--- src/rtl/mux_serial_sequencer_pkg.sv ---
// Shared definitions for the mux serial sequencer: state encoding, widths, Sel mapping.
// Latency: n/a (types and constants only).
// Backpressure: n/a.
package mux_seq_defs;

   localparam int WORD_W = 4;
   localparam int SEL_W  = 2;

   typedef enum logic [1:0] {
      S_IDLE   = 2'd0,
      S_SHIFT  = 2'd1,
      S_PARITY = 2'd2,
      S_GAP    = 2'd3
   } state_e;

   // Bit index k maps to Sel = k (LSB first) or Sel = 3-k (MSB first).
   function automatic logic [SEL_W-1:0] map_sel(input logic [SEL_W-1:0] idx,
                                                input logic             msb_first);
      return msb_first ? ~idx : idx;
   endfunction

endpackage

--- src/rtl/mux_serial_sequencer_sel_index_counter.sv ---
// Bit-index counter that drives a registered, glitch-free Sel with MSB_FIRST ordering.
// Latency: Sel for the next index is valid the cycle after start/step.
// Backpressure: none; the controlling FSM decides when to start, step, hold or park.
module sel_index_counter
   import mux_seq_defs::*;
#(
   parameter bit MSB_FIRST = 1'b0
) (
   input  logic             clk_i,
   input  logic             rst_i,
   input  logic             start_i,
   input  logic             step_i,
   input  logic             park_i,
   output logic [SEL_W-1:0] sel_o,
   output logic             last_o
);

   logic [SEL_W-1:0] idx_q, idx_d;
   logic [SEL_W-1:0] sel_q, sel_d;

   // Next index: park returns Sel to 0, start loads index 0, step advances; otherwise hold.
   always_comb begin
      idx_d = idx_q;
      sel_d = sel_q;
      if (park_i) begin
         idx_d = '0;
         sel_d = '0;
      end else if (start_i) begin
         idx_d = '0;
         sel_d = map_sel(idx_d, MSB_FIRST);
      end else if (step_i) begin
         idx_d = idx_q + 1'b1;
         sel_d = map_sel(idx_d, MSB_FIRST);
      end
   end

   // Index and Sel registers.
   always_ff @(posedge clk_i) begin
      if (rst_i) begin
         idx_q <= '0;
         sel_q <= '0;
      end else begin
         idx_q <= idx_d;
         sel_q <= sel_d;
      end
   end

   assign sel_o  = sel_q;
   assign last_o = &idx_q;

endmodule

--- src/rtl/mux_serial_sequencer.sv ---
// Serializes a 4-bit word through an external 4:1 mux into a framed bit stream; MUX_SEQ_PARITY_EN appends even parity.
// Latency: first serial bit two cycles after the accepting edge; frame period 5+GAP cycles (6+GAP with parity).
// Backpressure: In_Ready is high only in IDLE; In_Valid/In_Data are ignored while busy.
module mux_serial_sequencer
   import mux_seq_defs::*;
#(
   parameter bit          MSB_FIRST = 1'b0,
   parameter int unsigned GAP       = 0
) (
   input  logic              CLK,
   input  logic              RESET,
   input  logic [WORD_W-1:0] In_Data,
   input  logic              In_Valid,
   output logic              In_Ready,
   output logic [WORD_W-1:0] Mux_In,
   output logic [SEL_W-1:0]  Sel,
   input  logic              Mux_Out,
   output logic              Ser_Out,
   output logic              Ser_Valid,
   output logic              Ser_Last,
   output logic              Busy
);

   localparam logic [3:0] GAP_LAST    = (GAP > 0) ? 4'(GAP - 1) : 4'd0;
   localparam state_e     AFTER_FRAME = (GAP > 0) ? S_GAP : S_IDLE;

   state_e            state_q, state_d;
   logic [3:0]        gap_q, gap_d;
   logic [WORD_W-1:0] mux_in_q, mux_in_d;
   logic              ser_out_q, ser_out_d;
   logic              ser_vld_q, ser_vld_d;
   logic              ser_last_q, ser_last_d;
   logic              cnt_start, cnt_step, cnt_park, idx_last;

   sel_index_counter #(.MSB_FIRST(MSB_FIRST)) u_sel_cnt (
      .clk_i   (CLK),
      .rst_i   (RESET),
      .start_i (cnt_start),
      .step_i  (cnt_step),
      .park_i  (cnt_park),
      .sel_o   (Sel),
      .last_o  (idx_last)
   );

   // Next state, word latch, serial output register inputs and Sel counter control.
   always_comb begin
      state_d    = state_q;
      gap_d      = gap_q;
      mux_in_d   = mux_in_q;
      ser_out_d  = 1'b0;
      ser_vld_d  = 1'b0;
      ser_last_d = 1'b0;
      cnt_start  = 1'b0;
      cnt_step   = 1'b0;
      cnt_park   = 1'b0;
      unique case (state_q)
         S_IDLE: begin
            if (In_Valid) begin
               mux_in_d  = In_Data;
               cnt_start = 1'b1;
               state_d   = S_SHIFT;
            end
         end
         S_SHIFT: begin
            // The mux bit for the Sel shown this cycle becomes next cycle's serial bit.
            ser_out_d = Mux_Out;
            ser_vld_d = 1'b1;
            if (!idx_last) begin
               cnt_step = 1'b1;
            end else begin
`ifdef MUX_SEQ_PARITY_EN
               // Sel holds its last value through the parity cycle.
               state_d = S_PARITY;
`else
               ser_last_d = 1'b1;
               cnt_park   = 1'b1;
               gap_d      = '0;
               state_d    = AFTER_FRAME;
`endif
            end
         end
         S_PARITY: begin
`ifdef MUX_SEQ_PARITY_EN
            ser_out_d  = ^mux_in_q;
            ser_vld_d  = 1'b1;
            ser_last_d = 1'b1;
            cnt_park   = 1'b1;
            gap_d      = '0;
            state_d    = AFTER_FRAME;
`else
            cnt_park = 1'b1;
            state_d  = S_IDLE;
`endif
         end
         S_GAP: begin
            if (gap_q == GAP_LAST) begin
               gap_d   = '0;
               state_d = S_IDLE;
            end else begin
               gap_d = gap_q + 1'b1;
            end
         end
         default: state_d = S_IDLE;
      endcase
   end

   // State, gap counter, word latch and serial output registers.
   always_ff @(posedge CLK) begin
      if (RESET) begin
         state_q    <= S_IDLE;
         gap_q      <= '0;
         mux_in_q   <= '0;
         ser_out_q  <= 1'b0;
         ser_vld_q  <= 1'b0;
         ser_last_q <= 1'b0;
      end else begin
         state_q    <= state_d;
         gap_q      <= gap_d;
         mux_in_q   <= mux_in_d;
         ser_out_q  <= ser_out_d;
         ser_vld_q  <= ser_vld_d;
         ser_last_q <= ser_last_d;
      end
   end

   assign In_Ready  = (state_q == S_IDLE);
   assign Busy      = (state_q != S_IDLE);
   assign Mux_In    = mux_in_q;
   assign Ser_Out   = ser_out_q;
   assign Ser_Valid = ser_vld_q;
   assign Ser_Last  = ser_last_q;

endmodule

--- config.mk ---
export PLATFORM = ihp-sg13g2
export DESIGN_NAME = mux_serial_sequencer
export DESIGN_NICKNAME = d
export VERILOG_FILES = /design/src/rtl/mux_serial_sequencer_pkg.sv /design/src/rtl/mux_serial_sequencer_sel_index_counter.sv /design/src/rtl/mux_serial_sequencer.sv
export SDC_FILE = /design/constraint.sdc
export NUM_CORES = 1
export LEC_CHECK = 0
export BUFFER_PORTS_ARGS = -buffer_cell sg13g2_buf_4
export CAP_MARGIN = 20
export CORE_AREA = 18 18 81 84
export DETAILED_ROUTE_END_ITERATION = 12
export DIE_AREA = 0 0 99 102
export GPL_TIMING_DRIVEN = 0
export PLACE_DENSITY_LB_ADDON = 0.08
export SLEW_MARGIN = 20
export SYNTH_ARGS = -nofsm -noshare
export SYNTH_HDL_FRONTEND = slang
export SYNTH_SLANG_ARGS = --single-unit
export TNS_END_PERCENT = 50
--- constraint.sdc ---
create_clock -name CLK -period 0.8 [get_ports CLK]
set_clock_uncertainty 0.05 [all_clocks]
set_input_delay 0.08 -clock CLK [delete_from_list [all_inputs] [get_ports CLK]]
set_output_delay 0.08 -clock CLK [all_outputs]
set_load 0.05 [all_outputs]
==> metrics, run 1 <==
clock tree from TritonCTS done; site row count 17; CTS Buffer Depth 2; Final Hold Fails 0; DR iter-0 viols 11; DR WL Metal3 658 um; die width 99 um; Antenna diodes 0; simple-gate share of the synthesized area 20.7%; Post-Synthesis Cells 40; Nets 83; peak supply drop 5390 uV; DRC viols 0; worst path bufs/invs 0; Crit Path Class register to register; Clk pin slew, worst setup/hold paths roughly 60 ps; Setup crit end kind register; Die H 102 um; global-route wire length before repair 2310 um; Hold Crit Depth 3; well tap count 0; Static Leak 183 nW; IO Pins 19; FMAX 1410 MHz; RePlAce Congestion 0.453; # setup viols final 0; WL per Instance 20.5 um; setup TNS 0 ps; register area share after synthesis approximately two thirds; Pwr Density 939 nW/um^2; Via-to-Cell Ratio 4.68; die area 10,100 sq um; r2r endpoint Mux_In[3]; gr ovfl total 0; Worst Setup Start Kind register; crit-path cells nand2b_1 > nand2_1 > a21oi_1; Area growth, synth to finish 54.0%; xor/xnor cell area share of the yosys netlist 1.95%; final worst path period need 711 ps; cell taking the most area after synthesis dfrbpq_1; final critical-path share of the clock period between 80% and 90%; post-route ant nets 0; cts repair resizes 0; mux cell area share after synthesis 0%; vias 346; vias in the first global route between 300 and 400; Compound-Gate Fraction of Synth Area 8.52%; H-tree Lvls 1; hold_buf cts 1; Final HPWL DP 1240 um; Ys Warns 1; area share of the leading cell type in the synthesized netlist between 60% and 70%; Max Cap Viol 0; largest net degree at the start of global routing 9; Port-buffer cells 18; post-CTS setup buffer count 0; Crit-path slowest cell dfrbpq_2; Inserted Clock Buffers 3; post-layout util 28.6%; status finished, final reports clean; worst min-delay path endpoint Mux_In[2]; Inst Count DP between 60 and 70; RSZ-0062 raised after global routing no; final cell count without fillers 74; Worst EP required 780 ps; clk sinks 10; Worst Max-Slew Pin Slew 154 ps; main combinational cell family by area after synthesis simple AND/OR/NAND/NOR gates; Top Family by Delay on Critical Path flip-flops; Syn Area/Cell between 15 and 20 sq um; share of cells above drive strength 1 around a third; max-fanout violation count 0; worst skew pair latency 160 ps; final wirelength 1520 um; Initial Util 18.6%; slowest stage delay, CP 250 ps; initial antenna violation count 0; Max Slew Vio Count 0; Metal2 wire length 861 um; Crit Path Max Fanout 7; R2R depth 3; hold_sp In_Data[2]; worst flop-to-flop path startpoint state_q[0]; arrival time at the worst endpoint just under 700 ps; WL Metal4 0 um; worst min path class primary input to register; Synth area leaders dfrbpq_1 66%, nand2_1 8.8%, a21oi_1 8.5%; worst slew margin relative to its limit 93.8%; number of synthesized register bits 10; total track usage about 2.3%; post-synthesis cell type count 13; synthesized area roughly 750 sq um; core area about 4000 sq um; TritonRoute pass-1 iters 3; Worst R2R Setup Slack roughly 90 ps; fillcell total 286; Clock Tree Root buf_2
-- cell type report --
| cell class | instances | area [sq um] | area share [%] |
|---|---|---|---|
| clock buffers | 4 | 34.5 | 3.00 |
| inverters | 2 | 16.3 | 1.42 |
| multi-input cells | 27 | 232 | 20.2 |
| flip-flops and latches | 10 | 492 | 42.8 |
| tie cells | 10 | 72.6 | 6.32 |
| repair buffers | 21 | 301 | 26.2 |
-- where the power goes --
group / switching (mW) / internal, mW
logic: 0.0909 / 0.0688
registers: 0.0162 / 0.706
clock network: 0.107 / 0.0886
-- cells in the mapped netlist --
master,count
and2_1,1
nand2b_1,2
inv_4,1
dfrbpq_1,10
nand3_1,1
nor2_1,3
tiehi,1
xor2_1,1
a21oi_1,7
inv_1,1
nor3_1,2
nand2_1,9
nor2b_2,1
-- routing by layer --
metal	up-vias	part of all wire, %	track usage, %
Metal1	194	-	-
Metal2	152	57	5.74
Metal3	0	43	3.75
Metal4	0	0	0
Metal5	-	0	0
-- registers in the layout, indices dropped and copies added (netlist names) --
| name | cells |
|---|---|
| Ser_Valid | 1 |
| u_sel_cnt.idx_q | 2 |
| Mux_In | 4 |
| Ser_Last | 1 |
| state_q | 1 |
| Ser_Out | 1 |
-- cells in the final DEF (no fill, tap or decap) --
cell type,n
a21oi_1,7
and2_1,1
buf_1,2
buf_2,3
buf_4,18
dfrbpq_1,9
dfrbpq_2,1
dlygate4sd3_1,2
inv_1,1
inv_4,1
nand2_1,9
nand2b_1,2
nand3_1,1
nor2_1,3
nor2b_2,1
nor3_1,2
tiehi,10
xor2_1,1
-- metrics by stage --
stage / area [sq um] / hold WS [ps] / power (mW) / setup slack, ps
global placement: 1070 / 184 / 0.891 / 92.0
floorplan: 813 / 82.7 / 0.819 / 1.81
global route: 1150 / 12.7 / 1.13 / 28.5
detailed placement: 1080 / 163 / 0.891 / 104
CTS: 1130 / 2.95 / 1.09 / 73.8
finish: 1150 / 32.6 / 1.08 / 88.7
-- worst reg2reg max path, stage by stage (launching register included) --
cell	delay, ps
dfrbpq_2	250
nand2b_1	140
nand2_1	70
a21oi_1	80
-- worst max-delay path by stage --
stage	from	to	slack, ps	depth (start not counted)
3_3_place_gp	state_q[0]	Mux_In[3]	90	3
5_1_grt	state_q[0]	Mux_In[1]	30	3
2_1_floorplan	u_sel_cnt.idx_q[0]	u_sel_cnt.idx_q[1]	2	3
4_1_cts	state_q[0]	Mux_In[3]	70	3
3_5_place_dp	state_q[0]	Mux_In[1]	100	3
6_report	state_q[0]	Mux_In[3]	90	3
-- logic make-up after synthesis --
logic type,after synthesis
AO/OA/AOI/OAI,7
XOR/XNOR,1
buffers and inverters,2
flip-flops,10
other,1
AND/OR/NAND/NOR,19
Note: power is estimated with default switching activity, not from simulation.
==> run 2: changes to the inputs <==
--- a/config.mk
+++ b/config.mk
@@ -5,7 +5,7 @@
 export SDC_FILE = /design/constraint.sdc
 export NUM_CORES = 1
 export LEC_CHECK = 0
-export BUFFER_PORTS_ARGS = -buffer_cell sg13g2_buf_4
+export BUFFER_PORTS_ARGS = -buffer_cell sg13g2_buf_2
 export CAP_MARGIN = 20
 export CORE_AREA = 18 18 81 84
 export DETAILED_ROUTE_END_ITERATION = 12
@@ -15,5 +15,6 @@
 export SLEW_MARGIN = 20
 export SYNTH_ARGS = -nofsm -noshare
 export SYNTH_HDL_FRONTEND = slang
+export SYNTH_HIERARCHICAL = 1
 export SYNTH_SLANG_ARGS = --single-unit
 export TNS_END_PERCENT = 50
==> run 2 against run 1 <==
Effect of this change:
- the flow now finishes with violations (setup timing)
- worst hold slack worse by 11 ps
- worst setup slack worse by 140 ps
- die area stayed put
- combinational power hardly changed
- largest power group unchanged
- critical path type unchanged
- critical endpoint is now u_sel_cnt/sel_o[1]
- wire length is 0.59% higher
- clock-buffer cell count stayed put
- via count is 6.9% lower
- maximum frequency is 16% lower
- synthesized cell count is 2.5% higher
- register-to-register slack worse by 140 ps
- sequential share of layout area is 0.35 points lower
- first-iteration DRC count is 9.1% higher
==> metrics, run 2 <==
status finished with violations; violated checks setup timing; gr ovfl total 0; Inst Count DP 68; Worst Setup Start Kind register; TritonRoute pass-1 iters 4; Pwr Density 913 nW/um^2; Crit Path Class register to register; crit-path cells and2_1 > nand2b_1 > inv_2 > nand2_2 > xor2_1 > nor4_2; FMAX 1180 MHz; Final HPWL DP 1210 um; Ys Warns 4; clk sinks 10; clock tree from TritonCTS done; most common cell in the netlist dfrbpq_1; Metal2 wire length around 770 um; worst setup margin -48.1 ps; Worst R2R Setup Slack -50 ps; Hold WS ~21 ps; predominant post-synthesis flop cell dfrbpq_1; top cells by count, synth 10 x dfrbpq_1, 9 x nor2b_1, 4 x and2_1, 4 x mux2_1; RSZ-0062 raised after global routing yes; DRC viols 0; die area 10,100 sq um; Compound-Gate Fraction of Synth Area 1.07%; RePlAce Congestion 0.490; WL Metal4 9 um; H-tree Lvls 1; area share of the leading cell type in the synthesized netlist slightly below 60%; share of cells above drive strength 1 40.3%; Syn Area/Cell 20.6 sq um; arrival time at the worst endpoint 830 ps; Crit Path Max Fanout 2; post-layout util 29.1%; post-route ant nets 0; Synth area leaders dfrbpq_1 58%, nor2b_1 9.7%, mux2_1 8.6%; hold_sp RESET; Static Leak 181 nW; Clock Tree Root buf_2; R2R depth 6; Max Cap Viol 0; simple-gate share of the synthesized area a little over a fifth; worst flop-to-flop path startpoint u_sel_cnt/sel_o[1]; Initial Util 21.1%; vias 322; final wirelength 1530 um; register area share after synthesis between 50% and 60%; Clk pin slew, worst setup/hold paths 60 ps; xor/xnor cell area share of the yosys netlist 3.43%; max reg flops 4; final cell count without fillers 77; main combinational cell family by area after synthesis simple AND/OR/NAND/NOR gates; Post-Synthesis Cells a little over 40; initial antenna violation count 0; DR WL Metal3 ~750 um; worst min-delay path endpoint u_sel_cnt/sel_o[1]; global-route wire length before repair 2340 um; IO Pins 19; number of synthesized register bits 10; Max Slew Vio Count 0; DR iter-0 viols 12; peak supply drop 2610 uV; max-fanout violation count 0; synthesized area 846 sq um; Worst EP required slightly below 800 ps; Port-buffer cells 18; Setup crit end kind register; final worst path period need 848 ps; commonest non-fill, non-tap cell in the layout buf_2; # setup viols final 1; Area growth, synth to finish 38.0%; vias in the first global route approximately 340; largest net degree at the start of global routing 9; Die H 102 um; Final Cell Area 1170 sq um; Via-to-Cell Ratio 4.18; worst min path class primary input to register; Final Hold Fails 0; slowest stage delay, CP 190 ps; most frequent cells in the layout 21 x buf_2, 10 x tiehi, 9 x nor2b_1, 7 x dfrbpq_1, 6 x buf_1; well tap count 0; worst path bufs/invs 1; placed cell area roughly 1100 sq um; Crit-path slowest cell dfrbpq_2; Nets 86; Worst Max-Slew Pin Slew 159 ps; core area roughly 4000 sq um; WL per Instance 19.8 um; post-synthesis cell type count 16; r2r endpoint u_sel_cnt/sel_o[1]; Top Family by Delay on Critical Path simple AND/OR/NAND/NOR gates; total track usage 2.33%; Hold Crit Depth 2; die width just under 100 um; cell taking the most area after synthesis dfrbpq_1; Inserted Clock Buffers 3; worst slew margin relative to its limit 93.6%; mux cell area share after synthesis 8.58%; worst skew pair latency between 150 and 200 ps; site row count 17; CTS Buffer Depth 2; final critical-path share of the clock period 106%; Antenna diodes 0
-- run 2: logic make-up after synthesis --
kind of cell | Yosys count
buffers and inverters | 4
and+or+nand+nor | 18
xor gates and xnor gates | 2
muxes | 4
DFF | 10
other | 2
AOI/OAI and AO/OA | 1
-- run 2: through the flow --
| step | setup TNS (ps) | worst slack, ps | power (mW) |
|---|---|---|---|
| after floorplan | -187 | -115 | 0.834 |
| after detailed placement | -108 | -75.5 | 0.882 |
| after CTS | -54.4 | -50.7 | 1.08 |
| after global routing | -148 | -98.2 | 1.11 |
| after global placement | -112 | -79.4 | 0.880 |
| final | -48.1 | -48.1 | 1.06 |
-- run 2: worst max path at each step --
| stage | depth (start not counted) | to | from | slack (ps) |
|---|---|---|---|---|
| after floorplan | 6 | u_sel_cnt/sel_o[1] | u_sel_cnt/sel_o[0] | -120 |
| after global placement | 6 | u_sel_cnt/sel_o[1] | u_sel_cnt/sel_o[0] | -80 |
| after detailed placement | 6 | u_sel_cnt/sel_o[1] | u_sel_cnt/sel_o[0] | -80 |
| after CTS | 6 | u_sel_cnt/sel_o[1] | u_sel_cnt/sel_o[0] | -50 |
| after global routing | 6 | u_sel_cnt/sel_o[1] | u_sel_cnt/sel_o[0] | -100 |
| final | 6 | u_sel_cnt/sel_o[1] | u_sel_cnt/sel_o[1] | -50 |
-- run 2: layer usage --
metal / vias to the layer above / track usage [%] / share of wire, %
Metal5: - / 0 / 0
Metal4: 0 / 0 / 0.59
Metal3: 2 / 4.05 / 49
Metal2: 120 / 5.36 / 50
Metal1: 200 / - / -
-- run 2: final cells by class --
cell class                 instances  area (sq um)
fill                             286          2840
tie                               10          72.6
sequential                        10           495
buffer                             1          23.6
timing repair buffer              24           216
multi-input combinational         25           301
clock buffer                       4          34.5
inverter                           3          23.6
-- run 2: where the power goes --
group	internal, mW	switching, mW
Clock	0.0884	0.101
Combinational	0.0673	0.0932
Sequential	0.706	0.00875
-- run 2: repair_timing --
item                                    4_1_cts  5_1_grt
resized for setup                             1        0
endpoints found under the setup margin        2        4
pin swaps                                     1        0
setup buffers                                 6        1
endpoints found under the hold margin         0        1
hold buffers                                  0        1
